### src/rtl/conv_sequencer_if.sv
// Handshake/bus bundle between the convolution sequencer and the memory controller ALU port.
// The master modport is the sequencer side; the slave modport is the controller/top side.
interface conv_sequencer_if #(
    parameter int AW = 17
);
    logic          start;
    logic          pass_thru;
    logic          hold;
    logic [1:0]    kernel_sel_in;
    logic [1:0]    kernel_sel;
    logic [AW-1:0] raddr_alu;
    logic [AW-1:0] waddr_alu;
    logic          wen_alu;
    logic          border_alu;
    logic          busy;
    logic          done;

    modport master (
        input  start, pass_thru, hold, kernel_sel_in,
        output kernel_sel, raddr_alu, waddr_alu, wen_alu, border_alu, busy, done
    );

    modport slave (
        output start, pass_thru, hold, kernel_sel_in,
        input  kernel_sel, raddr_alu, waddr_alu, wen_alu, border_alu, busy, done
    );
endinterface

### src/rtl/conv_sequencer.sv
// Frame scheduler: walks one frame in raster order, issuing read addresses and, ALU_LAT
// cycles later, the matching frame-buffer writes. The kernel selection is frozen per pass.
module conv_sequencer #(
    parameter int IMG_W   = 320,
    parameter int IMG_H   = 240,
    parameter int AW      = 17,
    parameter int ALU_LAT = 2
) (
    input logic              sys_clk,
    input logic              rst,
    conv_sequencer_if.master bus
);
    localparam int XW = $clog2(IMG_W + 1);
    localparam int YW = $clog2(IMG_H + 1);
    localparam logic [XW-1:0] X_LAST = XW'(IMG_W - 1);
    localparam logic [YW-1:0] Y_LAST = YW'(IMG_H - 1);
    localparam logic [AW-1:0] A_LAST = AW'(IMG_W * IMG_H - 1);

    typedef enum logic [1:0] {IDLE, RUN, DRAIN, DONE} state_t;

    typedef struct packed {
        logic          valid;
        logic [AW-1:0] addr;
        logic          border;
    } entry_t;

    state_t        state_q, state_d;
    logic [XW-1:0] x_q, x_d;
    logic [YW-1:0] y_q, y_d;
    logic [AW-1:0] addr_q, addr_d;
    logic [AW-1:0] raddr_q, raddr_d;
    logic [AW-1:0] waddr_q, waddr_d;
    logic [1:0]    kernel_q, kernel_d;
    logic          wen_q, wen_d;
    logic          border_q, border_d;
    logic          busy_q, busy_d;
    logic          done_q, done_d;
    entry_t        line_q [ALU_LAT];
    entry_t        line_d [ALU_LAT];

    logic [XW-1:0] x_cur;
    logic [YW-1:0] y_cur;
    logic [AW-1:0] addr_cur;
    logic          issue;
    logic          line_valid;

    always_comb begin
        // NOTE: every signal gets a default here so no path through the case leaves it unassigned (no latches).
        state_d    = state_q;
        x_d        = x_q;
        y_d        = y_q;
        addr_d     = addr_q;
        raddr_d    = raddr_q;
        kernel_d   = kernel_q;
        x_cur      = x_q;
        y_cur      = y_q;
        addr_cur   = addr_q;
        issue      = 1'b0;
        line_valid = 1'b0;
        for (int i = 0; i < ALU_LAT; i++) begin
            line_valid = line_valid | line_q[i].valid;
        end

        case (state_q)
            IDLE: begin
                // The accepting edge already issues pixel 0 so raddr_alu is valid one cycle after start.
                if (bus.start && !bus.pass_thru) begin
                    state_d  = RUN;
                    kernel_d = bus.kernel_sel_in;
                    x_cur    = '0;
                    y_cur    = '0;
                    addr_cur = '0;
                    x_d      = '0;
                    y_d      = '0;
                    addr_d   = '0;
                    issue    = !bus.hold;
                end
            end
            RUN:     issue = !bus.hold;
            DRAIN:   if (!line_valid) state_d = DONE;
            DONE:    state_d = IDLE;
            default: state_d = IDLE;
        endcase

        if (issue) begin
            raddr_d = addr_cur;
            addr_d  = addr_cur + AW'(1);
            if (x_cur == X_LAST) begin
                x_d = '0;
                y_d = y_cur + YW'(1);
            end else begin
                x_d = x_cur + XW'(1);
            end
            if (addr_cur == A_LAST) state_d = DRAIN;
        end

        line_d[0].valid  = issue;
        line_d[0].addr   = addr_cur;
        line_d[0].border = issue & ((x_cur == '0) | (x_cur == X_LAST) |
                                    (y_cur == '0) | (y_cur == Y_LAST));
        for (int i = 1; i < ALU_LAT; i++) begin
            line_d[i] = line_q[i-1];
        end

        wen_d    = line_q[ALU_LAT-1].valid;
        waddr_d  = line_q[ALU_LAT-1].addr;
        border_d = line_q[ALU_LAT-1].border;
        busy_d   = (state_d == RUN) || (state_d == DRAIN);
        done_d   = (state_d == DONE);
    end

    always_ff @(posedge sys_clk) begin
        if (rst) begin
            state_q  <= IDLE;
            x_q      <= '0;
            y_q      <= '0;
            addr_q   <= '0;
            raddr_q  <= '0;
            waddr_q  <= '0;
            kernel_q <= '0;
            wen_q    <= 1'b0;
            border_q <= 1'b0;
            busy_q   <= 1'b0;
            done_q   <= 1'b0;
            // NOTE: the delay line is reset on purpose so an aborted pass can never retire a stale write.
            for (int i = 0; i < ALU_LAT; i++) begin
                line_q[i] <= '0;
            end
        end else begin
            state_q  <= state_d;
            x_q      <= x_d;
            y_q      <= y_d;
            addr_q   <= addr_d;
            raddr_q  <= raddr_d;
            waddr_q  <= waddr_d;
            kernel_q <= kernel_d;
            wen_q    <= wen_d;
            border_q <= border_d;
            busy_q   <= busy_d;
            done_q   <= done_d;
            line_q   <= line_d;
        end
    end

    assign bus.raddr_alu  = raddr_q;
    assign bus.waddr_alu  = waddr_q;
    assign bus.wen_alu    = wen_q;
    assign bus.border_alu = border_q;
    assign bus.busy       = busy_q;
    assign bus.done       = done_q;
    assign bus.kernel_sel = kernel_q;
endmodule

### src/flat_wrapper.sv
// flat-port wrapper written by rule: the top's interface ports become plain ports
module conv_sequencer_flat 
#(
    parameter int IMG_W   = 320,
    parameter int IMG_H   = 240,
    parameter int AW      = 17,
    parameter int ALU_LAT = 2
)
  (sys_clk, rst, bus_start, bus_pass_thru, bus_hold, bus_kernel_sel_in, bus_kernel_sel, bus_raddr_alu, bus_waddr_alu, bus_wen_alu, bus_border_alu, bus_busy, bus_done);
  conv_sequencer_if #(.AW(AW)) bus_i ();
  input logic sys_clk;
  input logic rst;
  input wire logic [$bits(bus_i.start)-1:0] bus_start;
  input wire logic [$bits(bus_i.pass_thru)-1:0] bus_pass_thru;
  input wire logic [$bits(bus_i.hold)-1:0] bus_hold;
  input wire logic [$bits(bus_i.kernel_sel_in)-1:0] bus_kernel_sel_in;
  output wire logic [$bits(bus_i.kernel_sel)-1:0] bus_kernel_sel;
  output wire logic [$bits(bus_i.raddr_alu)-1:0] bus_raddr_alu;
  output wire logic [$bits(bus_i.waddr_alu)-1:0] bus_waddr_alu;
  output wire logic [$bits(bus_i.wen_alu)-1:0] bus_wen_alu;
  output wire logic [$bits(bus_i.border_alu)-1:0] bus_border_alu;
  output wire logic [$bits(bus_i.busy)-1:0] bus_busy;
  output wire logic [$bits(bus_i.done)-1:0] bus_done;
  assign bus_i.start = bus_start;
  assign bus_i.pass_thru = bus_pass_thru;
  assign bus_i.hold = bus_hold;
  assign bus_i.kernel_sel_in = bus_kernel_sel_in;
  assign bus_kernel_sel = bus_i.kernel_sel;
  assign bus_raddr_alu = bus_i.raddr_alu;
  assign bus_waddr_alu = bus_i.waddr_alu;
  assign bus_wen_alu = bus_i.wen_alu;
  assign bus_border_alu = bus_i.border_alu;
  assign bus_busy = bus_i.busy;
  assign bus_done = bus_i.done;
  conv_sequencer #(.IMG_W(IMG_W), .IMG_H(IMG_H), .AW(AW), .ALU_LAT(ALU_LAT)) u_core (.sys_clk(sys_clk), .rst(rst), .bus(bus_i));
endmodule
### config.mk
export PLATFORM = asap7
export DESIGN_NAME = conv_sequencer_flat
export DESIGN_NICKNAME = d
export VERILOG_FILES = /design/src/rtl/conv_sequencer_if.sv /design/src/rtl/conv_sequencer.sv /design/src/flat_wrapper.sv
export SDC_FILE = /design/constraint.sdc
export NUM_CORES = 1
export LEC_CHECK = 0
export BUFFER_PORTS_ARGS = -buffer_cell BUFx2_ASAP7_75t_R
export CORE_ASPECT_RATIO = 1.4
export CORE_MARGIN = 1
export CORE_UTILIZATION = 55
export CORNER = TC
export CTS_CLUSTER_SIZE = 28
export DETAILED_ROUTE_END_ITERATION = 8
export PLACE_DENSITY_LB_ADDON = 0.2
export SLEW_MARGIN = 5
export SYNTH_ARGS = -nofsm -noshare
export SYNTH_HDL_FRONTEND = slang
export SYNTH_SLANG_ARGS = --single-unit
### constraint.sdc
# times in ps, capacitances in fF
create_clock -name sys_clk -period 450 [get_ports sys_clk]
set_input_delay 22.5 -clock sys_clk [delete_from_list [all_inputs] [get_ports sys_clk]]
set_output_delay 22.5 -clock sys_clk [all_outputs]
set_load 10 [all_outputs]
==> results of run 1 <==
routing by layer:
| metal | global-route usage [%] | vias up | part of all wire (%) |
|---|---|---|---|
| M2 | 15.51 | 1998 | 37 |
| M4 | 2.865 | 38 | 7.0 |
| M7 | 0 | - | 0 |
| M6 | 0 | 0 | 0 |
| M1 | - | 1601 | - |
| M5 | 3.035 | 0 | 3.1 |
| M3 | 15.95 | 141 | 53 |
sequential cells by signal, summed over array words and instances (netlist names):
name,count
u_core.bus.waddr_alu,17
u_core.bus.border_alu,1
u_core.bus.done,1
u_core.bus.wen_alu,1
u_core.state_q,2
u_core.border_d,1
u_core.bus.busy,1
u_core.wen_d,1
u_core.waddr_d,17
u_core.bus.kernel_sel,2
u_core.x_q,9
u_core.y_q,8
u_core.line_d,19
u_core.bus.raddr_alu,17
u_core.addr_q,17
kinds of logic after synthesis:
| group | Yosys count |
|---|---|
| compound gates | 55 |
| xor+xnor | 16 |
| buf+inv | 79 |
| flops | 114 |
| simple gates | 194 |
worst reg2reg max path: stages, from the launching register on:
cell,delay (ps)
DFFHQNx1_ASAP7_75t_R,81
OR2x6_ASAP7_75t_R,45
OR5x1_ASAP7_75t_R,68
OR5x1_ASAP7_75t_R,91
XOR2x2_ASAP7_75t_R,49
AND2x2_ASAP7_75t_R,19
through the flow:
stage          hold slack, ps  instances
2_1_floorplan           48.86        458
3_3_place_gp            48.82        578
3_5_place_dp            49.08        578
4_1_cts                 3.023        614
5_1_grt                 4.460        614
6_report                3.236        614
timing repair:
action | in CTS | in global routing
hold buffers | 4 | 0
endpoints found under the setup margin | 0 | 0
hold endpoints to repair | 19 | 0
final cells by class:
| class | instances | area (µm²) | area share (%) |
|---|---|---|---|
| Sequential cell | 114 | 33.24 | 43.94 |
| Multi-Input combinational cell | 265 | 27.41 | 36.23 |
| Inverter | 54 | 2.362 | 3.122 |
| Clock inverter | 12 | 1.312 | 1.734 |
| Timing Repair Buffer | 55 | 4.141 | 5.473 |
| Clock buffer | 20 | 4.447 | 5.878 |
| Tap cell | 94 | 2.741 | 3.623 |
worst max path at each step:
stage                 startpoint                end  slack, ps  cells after the start
6_report       u_core.state_q[0]   u_core.addr_q[8]         83                      5
5_1_grt        u_core.state_q[0]   u_core.addr_q[8]         74                      5
4_1_cts        u_core.state_q[0]   u_core.addr_q[8]         85                      5
3_5_place_dp   u_core.state_q[0]   u_core.addr_q[8]         86                      5
3_3_place_gp   u_core.state_q[0]   u_core.addr_q[8]         89                      5
2_1_floorplan  u_core.state_q[0]  u_core.addr_q[13]        136                      7
power by group through the flow:
stage	Combinational (W)	Sequential (W)	Clock [W]
6_report	0.0000395	0.000310	0.000363
5_1_grt	0.0000414	0.000310	0.000376
3_5_place_dp	0.0000393	0.000319	0
4_1_cts	0.0000400	0.000310	0.000366
3_3_place_gp	0.0000391	0.000319	0
2_1_floorplan	0.0000337	0.000318	0
cell usage in the layout, fill, tap and decap left out:
cell	count
AND5x1_ASAP7_75t_R	2
AO31x2_ASAP7_75t_R	2
NOR3x1_ASAP7_75t_R	3
BUFx6f_ASAP7_75t_R	1
XOR2x2_ASAP7_75t_R	8
XNOR2x2_ASAP7_75t_R	8
NAND2x1_ASAP7_75t_R	20
BUFx24_ASAP7_75t_R	2
BUFx4_ASAP7_75t_R	1
BUFx10_ASAP7_75t_R	17
BUFx2_ASAP7_75t_R	50
OAI21x1_ASAP7_75t_R	11
OA22x2_ASAP7_75t_R	1
OR2x2_ASAP7_75t_R	15
INVx5_ASAP7_75t_R	5
OR5x1_ASAP7_75t_R	11
AOI211x1_ASAP7_75t_R	5
INVx1_ASAP7_75t_R	54
INVx3_ASAP7_75t_R	5
CKINVDCx5p33_ASAP7_75t_R	1
BUFx3_ASAP7_75t_R	4
AND2x2_ASAP7_75t_R	20
DFFHQNx1_ASAP7_75t_R	114
OR3x1_ASAP7_75t_R	29
OR4x1_ASAP7_75t_R	11
OA21x2_ASAP7_75t_R	4
AND3x1_ASAP7_75t_R	9
AO21x1_ASAP7_75t_R	4
AOI21x1_ASAP7_75t_R	12
OAI22x1_ASAP7_75t_R	1
AND3x2_ASAP7_75t_R	3
INVx6_ASAP7_75t_R	1
NOR2x1_ASAP7_75t_R	63
AND4x1_ASAP7_75t_R	6
OR2x6_ASAP7_75t_R	1
OA211x2_ASAP7_75t_R	15
NAND3x1_ASAP7_75t_R	1
==> results by stage, run 1 <==
Logic synthesis:
- The leading register cell type out of synthesis is DFFHQNx1_ASAP7_75t_R.
- By instance count, the leading cell after synthesis is DFFHQNx1_ASAP7_75t_R.
- After synthesis, the largest family of logic cells by area is simple AND/OR/NAND/NOR gates.
- Averaged over all synthesized cells, the footprint is 0.1419 µm².
- The basic-gate share of the synthesized area counting and, or, nand and nor cells is between 20% and 30%.
- The proportion of synthesized flip-flops having asynchronous set or reset is 0%.
- Counting every net in the synthesized netlist gives approximately 470.
- The number of different library cells in the post-synthesis netlist is 29.
- The mapped netlist covers 64.98 µm².
- The synthesized netlist devotes between 10% and 20% of its cell area to compound gates.
- The total of warnings raised by yosys is 1.
- After synthesis, flip-flops and latches occupy between 50% and 60% of the total area.
- Ranked by total cell area, the synthesized netlist is headed by DFFHQNx1_ASAP7_75t_R 51%, NOR2x1_ASAP7_75t_R 8.5%, OR3x1_ASAP7_75t_R 3.9%.
- The synthesized flop and latch total is around 110.
- The area share of the leading cell type in the synthesized netlist is 51.16%.
- The cell count after synthesis came out at around 460.
- The area share of fa/ha/maj cells after synthesis is 0%.
- By count the netlist is led by 114 x DFFHQNx1_ASAP7_75t_R, 63 x NOR2x1_ASAP7_75t_R, 54 x INVx1_ASAP7_75t_R, 29 x OR3x1_ASAP7_75t_R, 23 x BUFx2_ASAP7_75t_R.
- The dominant cell type by area after synthesis is DFFHQNx1_ASAP7_75t_R.
- After Yosys synthesis, XOR and XNOR cells account for about 4% of the synthesized area.

Critical path:
- At the worst endpoint, the required time is 518 ps.
- Among all stages on the critical path, the largest delay is contributed by OR5x1_ASAP7_75t_R.
- The worst register-to-register path ends at u_core.addr_q[8].
- The startpoint of the most critical register-to-register path is u_core.state_q[0].
- The signal on the critical path passes through OR2x6 -> OR5x1 -> OR5x1 -> XOR2x2 -> AND2x2.
- The peak per-stage delay on the critical path is 90 ps.
- The worst register-to-register path has a depth of 5.
- The critical path is of the flop to flop type.
- The critical path startpoint category is a flop.
- The data arrival time of the critical path is around 430 ps.
- The setup slack on the worst flop-to-flop path is approximately 83 ps.
- Of all nets on the critical path, the largest fanout is 11.
- STA classifies the critical path endpoint as a flop.
- The most frequent cell on the critical path is OR5x1_ASAP7_75t_R.
- The critical path contains buffers and inverters numbering 0 combined.
- The kind of cell adding the most delay to the critical path is simple AND/OR/NAND/NOR gates.

Clock network:
- In this run the post-CTS setup repair buffer count came out at 0.
- The H-tree was split into 4 levels.
- After clock tree synthesis, the clock-pin slew on the worst setup and hold paths is 14 ps.
- The clock passes through at most 2 buffers.
- Clock latency on the worst-skew pair, taken at its later pin, is between 80 and 90 ps.
- The sink count of the clock tree is between 100 and 150.
- The CTS tree is done.
- TritonCTS created 17 clock buffers.
- The clock root buffer master is BUFx4_ASAP7_75t_R.
- The number of gates resized after CTS was 0.

Drt:
- After detailed routing, the number of remaining DRC violations is 0.
- The pre-antenna-repair detailed-routing pass consisted of 2 iterations.
- The detailed-route wire length is 982 µm.
- The M4 wire length is a little under 70 µm.
- The wire length per cell is 1.599 µm.
- For this block, wires on M2 add up to 361 µm.
- The number of violations reported at the end of detailed-routing iteration 0 is 78.
- Detailed routing inserted a total of 3778 vias.
- The final antenna-violating net count is 0.
- Using the TritonRoute via totals, the vias-per-cell ratio works out to a little over 6.
- The routed design uses ~520 µm of M3 wire.

Power and ir drop:
- The power dissipated by switching net loads is roughly 0.00017 W.
- VDD sags by at most a little over 3 mV.
- The static leakage is 68.76 nW.
- Power spread over the standard cell area amounts to 9420 nW/µm².
- Registers are responsible for between 40% and 50% of the overall power.
- Combinational logic is responsible for ~5.5% of the overall power.
- The internal power summed over all cells is approximately 0.00054 W.
- Summing internal, switching and leakage power gives about 0.00071 W.
- Net switching is between 20 and 25% of the power.
- Per report_power, the clock group accounts for about 51% of the total.

Hold path:
- The worst min-delay path endpoint is u_core.bus.raddr_alu[4].
- The worst hold path begins at rst.
- Along the worst hold path, the cell count comes to 3.
- The path class of the tightest hold or removal check is primary input to flop.

Die:
- The core box area is between 100 and 150 µm².
- The placement row count is 47.
- In this run the count of I/O pins placed on the die edge is 47.
- Once the floorplan was initialized, standard cells occupied ~56% of the core.
- In this run the vertical extent of the chip is roughly 15 µm.
- The floorplan die width is approximately 11 µm.
- The area enclosed by the die boundary is 166.2 µm².

Timing:
- The setup-violating endpoint count in the final report is 0.
- The part of the cycle the worst path needs is around 81%.
- Setup slack closes at roughly 83 ps.
- Based on the critical path, the design can be clocked at up to ~2700 MHz.
- The clock arrives with about 7 ps of skew.
- The final critical delay including setup and external delays is 366.7 ps.
- The sum of negative setup slack is 0 ps.
- The total count of max-transition violations in the final report is 0.
- The worst pin sits at a relative slew slack of between 40 and 50%.
- Setup repair after global routing left no endpoint under its margin.
- The final number of hold-violating endpoints came to 0.
- At the pin with the least slew margin, the transition time is roughly 180 ps.

GRT:
- The total overflow left after global routing is 0.
- The wire length of the first global-routing pass is around 1700 µm.
- The number of global-route vias before repair was 3748.
- The largest net degree at the start of global routing is 40.
- The total routing resource utilization after global routing is 7.676%.

Outcome:
- The run finished with clean final reports.

Finish:
- The total inserted antenna cells is 0.
- The post-layout instance area is approximately 76 µm².
- The signed area change from the synthesized netlist to the final layout is 16.42%.
- The number of nets in the layout is about 500.
- The count of fill cells added during filler insertion is about 600.
- The end-of-flow core utilization is 65.33%.
- The share of post-route cells with drive strength above 1 is 31.54%.

Placement:
- Routability-driven placement finished with a final weighted congestion of approximately 0.51.
- The half-perimeter wire length after detailed placement is about 680 µm.
- The post-placement setup slack is between 80 and 90 ps.
- The post-placement cell area is about 70 µm².
- The number of buffers inserted by port buffering is 46.

Run:
- The number of violations of the max-capacitance limit is 0.
(Power assumes the default switching activity.)
==> inputs of run 2 (changes only) <==
Settings changed: ABC_AREA set to 1, CORE_UTILIZATION 55 to 54.
Clock period 450 ps to 325 ps, I/O delays scaled along.
==> run 2 against run 1 <==
Against the previous run:
- sequential power rose by 39%
- critical path depth is 5 higher
- total power increased by 40%
- setup slack worse by 73 ps
- design area grew 12%
- hold slack improved by 3.9 ps
- clock-buffer cell count up 1
- critical path type unchanged
- largest power group unchanged
==> results by stage, run 2 <==
Outcome:
- The flow ran to the end, and the final reports show no timing, DRC or antenna violations.

Critical path:
- The largest fanout on the critical path is 23.
- The worst setup path is of the flop to flop kind.
- The setup slack on the worst flop-to-flop path is between 9 and 10 ps.
- The depth of the most critical reg-to-reg path is 10.
- On the worst path, the slowest cell contributes a delay of 64 ps.
- The startpoint of the most critical register-to-register path is u_core.state_q[1].
- The most numerous cell type found on the critical path is NOR2x1_ASAP7_75t_R.
- STA puts the critical path data required time at 389 ps.
- Traced cell by cell, the critical path runs through NAND2x2 -> NOR2x2 -> BUFx6f -> NOR2x1 -> NAND2x1 -> NOR2x1 -> NAND2x1 -> NOR2x1 -> NAND3x1 -> AOI21x1.
- The critical path startpoint category is a flop.
- The worst setup path startpoint is u_core.state_q[1].
- The last element of the critical path is u_core.addr_q[15].
- In this run the critical register-to-register path is captured at u_core.addr_q[15].
- The largest individual stage delay along the critical path comes from the cell DFFHQNx1_ASAP7_75t_R.
- The worst setup path is captured at a flop.
- Data on the critical path arrives at its endpoint at between 300 and 400 ps.

Hold path:
- In this run the most critical hold path is launched from bus_kernel_sel_in[1].
- In this run the worst hold path is classified as primary input to flop.

Logic synthesis:
- The largest family of logic cells by synthesized area is simple AND/OR/NAND/NOR gates.
- By area the synthesized netlist is led by DFFHQNx1_ASAP7_75t_R 46%, NOR2x1_ASAP7_75t_R 12%, INVx1_ASAP7_75t_R 5.5%.
- The cell area that synthesis handed to floorplanning was a little over 70 µm².
- The synthesized flop and latch total is ~110.
- The dominant cell type by area after synthesis is DFFHQNx1_ASAP7_75t_R.
- The top cell type by area accounts for 46.29% of the synthesized area.
- The number of cells produced by synthesis is 547.
- The total nets after synthesis is about 550.
- The synthesized netlist devotes 29.42% of its cell area to simple gates.
- Summing the areas of all compound-gate instances in the mapped netlist gives between 15 and 20% of the synthesized area.
- Sorting the synthesized cells by how often they occur yields 114 x DFFHQNx1_ASAP7_75t_R, 97 x NOR2x1_ASAP7_75t_R, 91 x INVx1_ASAP7_75t_R, 34 x NAND2x1_ASAP7_75t_R, 34 x OA21x2_ASAP7_75t_R.
- Counting flops with an async set or reset pin after synthesis yields a share of 0%.
- Summing the areas of all xor and xnor instances in the mapped netlist gives less than 1% of the synthesized area.
- The average instance in the mapped netlist occupies between 0.1 and 0.15 µm².
- The area share of fa/ha/maj cells after synthesis is 0%.
- Of the synthesized area, sequential elements account for 46.29%.
- In the synthesized netlist the dominant register cell turns out to be DFFHQNx1_ASAP7_75t_R.
- Counting distinct cell types in the post-synthesis netlist gives 29.
- The most common cell in the synthesized netlist is DFFHQNx1_ASAP7_75t_R.
- The total of warnings raised by yosys is 1.

Finish:
- The flip-flop count of the largest register after layout is 19.
- 0 antenna diodes ended up in the layout.
- In the final layout, the multi-input gates occupy about 33 µm².
- The register area is roughly 33 µm².
- The signed area change from the synthesized netlist to the final layout is 17.84%.
- The layout has between 700 and 800 filler cells.
- The most common cell after layout, fill and taps aside is DFFHQNx1_ASAP7_75t_R.
- The number of nets in the layout is around 630.
- Cells with a size suffix above 1 make up roughly 29% of the layout.
- The top cell types in the final layout, fill and taps aside, are 114 x DFFHQNx1_ASAP7_75t_R, 96 x NOR2x1_ASAP7_75t_R, 90 x INVx1_ASAP7_75t_R, 58 x BUFx2_ASAP7_75t_R, 34 x OA21x2_ASAP7_75t_R.

Clock network:
- The root buffer cell chosen for the clock tree is BUFx4_ASAP7_75t_R.
- The maximum count of clock buffers along a single path is 2.
- TritonCTS built the clock tree.
- Clock-pin slew was measured on the worst setup and hold paths at between 15 and 20 ps.
- The H-tree generated during clock tree synthesis spans 4 levels.
- In this run, CTS created clock tree buffers numbering 17.
- The sink count of the clock tree is between 100 and 150.
- The clock reaches the later pin of the worst-skew pair after roughly 84 ps.
- After clock tree synthesis, the setup repair step added 0 buffers.

Timing:
- The final critical delay including setup and external delays is roughly 320 ps.
- Setup repair after global routing left no endpoint under its margin.
- The sum of negative setup slack is 0 ps.
- Between clock sinks in the finished design, the worst skew comes to 7.455 ps.
- The maximum clock rate is 3173 MHz.
- Setup slack on the critical path of the routed design comes to 9.881 ps.
- Of the available clock period, the critical path in the final layout requires between 90 and 100%.
- Setup violations remaining at the end of the flow were counted as 0.
- The total count of max-transition violations in the final report is 0.
- The final number of hold-violating endpoints was 0.
- For the pin with the worst max-slew slack, the measured transition is 119.7 ps.
- Headroom to the max-slew limit came out at a little over three fifths.

Die:
- The core region is roughly 130 µm².
- In this run the count of I/O pins placed on the die edge is between 40 and 50.
- The die is approximately 16 µm tall.
- The floorplan die width is 11.75 µm.
- The placement row count is 50.
- The area enclosed by the die boundary is around 180 µm².
- The effective utilization at floorplan is ~55%.

GRT:
- For this run the aggregate overflow at the end of global routing stands at 0.
- Global routing used around 16% of the available M2 tracks.
- Global routing consumed, over all layers together, 8.167% of the routing resources.
- M3 is the most crowded layer.
- The number of global-route vias before repair is between 4k and 5k.
- The largest net degree at the start of global routing is 51.
- The first global-routing pass estimated just under 2000 µm of wire.
- The M4 routing resource usage after global routing is ~2.4%.
- The M3 layer usage reported by global route is around 18%.

Power and ir drop:
- The worst-case IR drop observed on VDD is between 4 and 5 mV.
- The power density over the cells is approximately 12000 nW/µm².
- The static leakage is around 75 nW.
- Summing internal, switching and leakage power gives 0.001001 W.

Drt:
- The post-detailed-route via-to-cell ratio is around 6.
- The wire length per cell is roughly 1.6 µm.
- The count of vias placed by the detailed router is approximately 4.3k.
- The final antenna-violating net count is 0.
- The length of the first detailed-routing pass in iterations is 3.
- For this block, the initial DRC count from the detailed router was 75.
- The detailed-route wire length is ~1100 µm.
- For this run, design rule violations remaining after detail routing come to 0.

Placement:
- At the end of routability-driven placement, the weighted congestion stood at approximately 0.55.
- Input and output buffers added on the ports amount to 46.
- The HPWL after detailed placement is between 800 and 900 µm.
- The post-placement setup slack is about 4.8 ps.

Run:
- The tool flagged a number of max-cap violations equal to 0.
## run 2: layer usage
| layer | wire length [µm] | part of all wire, % |
|---|---|---|
| M7 | 0 | 0 |
| M6 | 0 | 0 |
| M5 | 35 | 3.1 |
| M4 | 59 | 5.2 |
| M3 | 632 | 55 |
| M2 | 413 | 36 |
## run 2: layout make-up
type / instances / share of cell area [%]
multi-input combinational: 315 / 38.60
timing repair buffer: 74 / 6.925
inverter: 96 / 5.099
clock inverter: 11 / 1.533
tap: 100 / 3.445
sequential: 114 / 39.28
clock buffer: 21 / 5.116
## run 2: cells by family after synthesis
kind of cell | Yosys count
AOI/OAI and AO/OA | 102
xor gates and xnor gates | 1
buffers and inverters | 118
DFF | 114
and+or+nand+nor | 212
## run 2: where the power goes
part / internal [W] / total [W] / switching (W) / leakage, nW
logic: 0.0000248 / 0.0000772 / 0.0000524 / 42.0
clock network: 0.000296 / 0.000494 / 0.000198 / 7.84
registers: 0.000427 / 0.000430 / 0.00000295 / 25.1
## run 2: timing repair
item | CTS | global route
setup endpoints to repair | 0 | 6
resized for setup | 0 | 3
endpoints found under the hold margin | 17 | 0
hold buffers | 12 | 0
## run 2: how the worst min path moves through the flow
stage | to | depth (start not counted)
after global placement | u_core.bus.kernel_sel[1] | 2
after CTS | u_core.state_q[0] | 4
after floorplan | u_core.bus.kernel_sel[0] | 1
after global routing | u_core.bus.kernel_sel[1] | 5
after detailed placement | u_core.bus.kernel_sel[1] | 2
final | u_core.bus.kernel_sel[1] | 5
## run 2: worst max-delay path: cells and delay by family (launching register included)
kind / cells / cell delay [ps]
buffers and inverters: 1 / 33
AOI/OAI and AO/OA: 1 / 13
DFF: 1 / 64
and+or+nand+nor: 8 / 174
## run 2: through the flow
step	cells	cell area (µm²)	hold slack, ps	utilization, %
after global routing	731	84.64	4.701	64.50
after global placement	687	77.89	43.95	59.36
after floorplan	547	71.82	27.09	-
final	731	84.64	7.131	64.50
after CTS	731	84.39	4.235	64.31
after detailed placement	687	77.89	44.23	59.36
==> inputs of run 3 (changes only) <==
Settings changed: CORE_UTILIZATION 54 to 55, MAX_ROUTING_LAYER set to M5.
Clock period 325 ps to 300 ps, I/O delays scaled along.
==> run 3 against run 2 <==
Against the previous run:
- sequential power is 8.4% higher
- combinational power is 12% higher
- cell count is 3.1% higher
- total power is 16% higher
- hold slack worse by 1.1 ps
- largest cell class unchanged
- highest routed layer unchanged
==> results by stage, run 3 (synthesis gave the netlist of run 2 again) <==
Outcome:
- The flow ran to the end, and the final reports show no timing, DRC or antenna violations.

Drt:
- The final antenna-violating net count is 0.
- Summed over all nets, wire length on M4 after detailed routing comes to around 74 µm.
- For this run, design rule violations remaining after detail routing come to 0.
- Dividing the detail-routed via count by the number of cells gives approximately 6.0.
- The first detailed-routing pass ran for 2 iterations.
- After detailed routing, the average wire length per cell comes to between 1.5 and 2 µm.
- The M2 routed wirelength after detailed routing is 436 µm.
- The length of routed M3 wiring is between 600 and 700 µm.
- For this block, the routed nets add up to about 1200 µm of wire.
- The final route contains 4507 vias.
- The number of violations reported at the end of detailed-routing iteration 0 is 52.

Critical path:
- The peak per-stage delay on the critical path is ~66 ps.
- The element type at the critical path end is a flop.
- STA classifies the critical path startpoint as a flop.
- The category of the critical setup timing path is flop to flop.
- At the worst endpoint, the arrival time is 359 ps.
- The slowest stage of the critical path belongs to the cell DFFHQNx1_ASAP7_75t_R.
- The kind of cell adding the most delay to the critical path is simple AND/OR/NAND/NOR gates.
- The data required time of the critical path is 364 ps.
- Of all nets on the critical path, the largest fanout is 8.
- The number of buffer and inverter instances along the worst setup path is 1.
- In this run the register-to-register setup slack is roughly 5.2 ps.
- Traced cell by cell, the critical path runs through NAND2x2 -> NOR2x2 -> BUFx6f -> OR4x1 -> NOR2x2 -> XOR2x2 -> NOR2x1.
- By instance count, the cell type seen most on the critical path is NOR2x2_ASAP7_75t_R.

Placement:
- Once detailed placement completed, the half-perimeter wirelength came to 871 µm.
- Routability-driven placement finished with a final weighted congestion of approximately 0.60.
- The number of buffers inserted by port buffering is between 40 and 50.
- After detailed placement, the total cell area comes to 79.91 µm².

Clock network:
- Clock-pin slew was measured on the worst setup and hold paths at 15 ps.
- For the worst-skew pair, the clock arrives at the later sink with an insertion delay of around 84 ps.
- The clock buffer count from CTS is 17.
- The CTS tree is done.
- The clock root buffer master is BUFx4_ASAP7_75t_R.
- The clock net in this run drives a total of ~110 sinks.
- In this run the deepest clock path goes through 2 buffers.
- In this run the number of H-tree levels came out at 4.

Timing:
- Headroom to the max-slew limit came out at roughly 57%.
- Setup violations remaining at the end of the flow were counted as 0.
- The actual slew at the worst max-slew pin is ~140 ps.
- Adding up every negative setup slack in the final design gives 0 ps.
- The maximum clock rate is between 3000 and 4000 MHz.
- The final number of hold-violating endpoints came to 0.
- Of the available clock period, the critical path in the final layout requires between 90% and 100%.
- The worst clock skew on the final layout is ~7.5 ps.
- Setup repair after global routing could not meet its margin everywhere.
- The tightest hold path in the finished design has a slack of roughly 6.0 ps.
- The final critical delay including setup and external delays is just under 300 ps.
- The total count of max-transition violations in the final report is 0.

Finish:
- The register with the most flip-flops in the layout has 19 of them.
- The post-layout instance area is between 80 and 90 µm².
- The signed area change from the synthesized netlist to the final layout is 22.21%.
- In the final design database the tool counted 650 nets.
- In the layout the commonest cells are 113 x DFFHQNx1_ASAP7_75t_R, 96 x NOR2x1_ASAP7_75t_R, 90 x INVx1_ASAP7_75t_R, 56 x BUFx2_ASAP7_75t_R, 38 x BUFx3_ASAP7_75t_R.
- The total inserted antenna cells is 0.
- The most common cell after layout, fill and taps aside is DFFHQNx1_ASAP7_75t_R.
- The share of post-route cells with drive strength above 1 is between 30% and 40%.

Power and ir drop:
- The sequential fraction of design power is 40.1%.
- Internal power comes to roughly 0.00090 W.
- Combinational logic burns around 7.5% of the power.
- The share of total power dissipated in the clock network is 52.4%.
- The static leakage is between 80 and 90 nW.
- The largest voltage drop on the vdd net is between 6 and 7 mV.
- In this run switching power makes up 22.60% of total power.
- The analysis attributes to net switching a power of approximately 0.00026 W.
- The power density over the cells is between 10000 and 15000 nW/µm².

GRT:
- The total overflow reported by the global router is 0.
- The number of global-route vias before repair was 4421.
- The largest net degree at the start of global routing is 64.
- The wire length of the first global-routing pass is between 1500 and 2000 µm.
- The total routing resource utilization after global routing is 10.89%.

Die:
- The initial utilization of the core area, before any placement, comes to around 56%.
- The placement row count is between 40 and 50.
- The number of ports placed on the die boundary is 47.
- The floorplan die width is between 10 and 15 µm.
- Measured along the y axis, the die boundary spans about 16 µm.
- The floorplan step defined a core boundary enclosing approximately 130 µm².
- The area enclosed by the die boundary is 180.9 µm².

Hold path:
- The min-delay analysis places its worst path in the category primary input to flop.

Run:
- The tool flagged a number of max-cap violations equal to 0.
## run 3: cell types whose count changed in the layout (fill, tap and decap cells not counted), sizes merged
cell and change:
CKINVDC -1, BUF +30, INV -4
## run 3: path summary, 6_finish.rpt
check | from | end | depth (start not counted)
setup / recovery | u_core.state_q[1] | u_core.addr_q[8] | 7
hold / removal | rst | u_core.y_q[5] | 5
setup reg to reg | u_core.state_q[1] | u_core.addr_q[8] | 7
hold reg to reg | u_core.line_d[4] | u_core.waddr_d[3] | 1
## run 3: power groups by stage
stage          registers (W)  logic (W)  clock network, W
6_report            0.000466  0.0000868          0.000609
5_1_grt             0.000466  0.0000900          0.000626
4_1_cts             0.000466  0.0000856          0.000613
3_5_place_dp        0.000480  0.0000832                 0
3_3_place_gp        0.000479  0.0000827                 0
2_1_floorplan       0.000479  0.0000671                 0
## run 3: metrics by stage
stage               util [%]  instances  power [W]  worst slack [ps]
floorplan                  -        547  0.0005463             3.824
global placement       62.84        708  0.0005622             6.634
detailed placement     62.84        708  0.0005628             1.314
CTS                    68.31        749   0.001165             3.035
global route           69.02        754   0.001182            -4.326
finish                 69.02        754   0.001162             5.212
## run 3: worst min-delay path, delay by kind of cell
| family | cells | cell delay (ps) |
|---|---|---|
| buffers and inverters | 3 | 59 |
| AO/OA/AOI/OAI | 1 | 15 |
| AND/OR/NAND/NOR | 1 | 10 |
## run 3: timing repair
item / 4_1_cts / 5_1_grt
pin swaps: 1 / 7
setup buffers: 0 / 5
hold endpoints to repair: 14 / 0
endpoints found under the setup margin: 1 / 17
hold buffers: 9 / 0
resized for setup: 1 / 6
cloned: 0 / 0
## run 3: per-layer routing
metal  part of all wire [%]  global-route usage, %  up-vias
M4                      6.3                  2.510       43
M1                        -                      -     1892
M3                       53                  18.10      166
M7                        0                      -        -
M2                       37                  16.86     2406
M5                      3.6                  3.047        0
M6                        0                      -        0
## run 3: final cells by class
cell class / count / area (µm²)
Clock buffer: 26 / 5.686
Tap cell: 98 / 2.858
Multi-Input combinational cell: 315 / 32.92
Clock inverter: 6 / 0.5540
Fill cell: 642 / 39.40
Sequential cell: 114 / 33.26
Timing Repair Buffer: 99 / 8.179
Inverter: 96 / 4.316
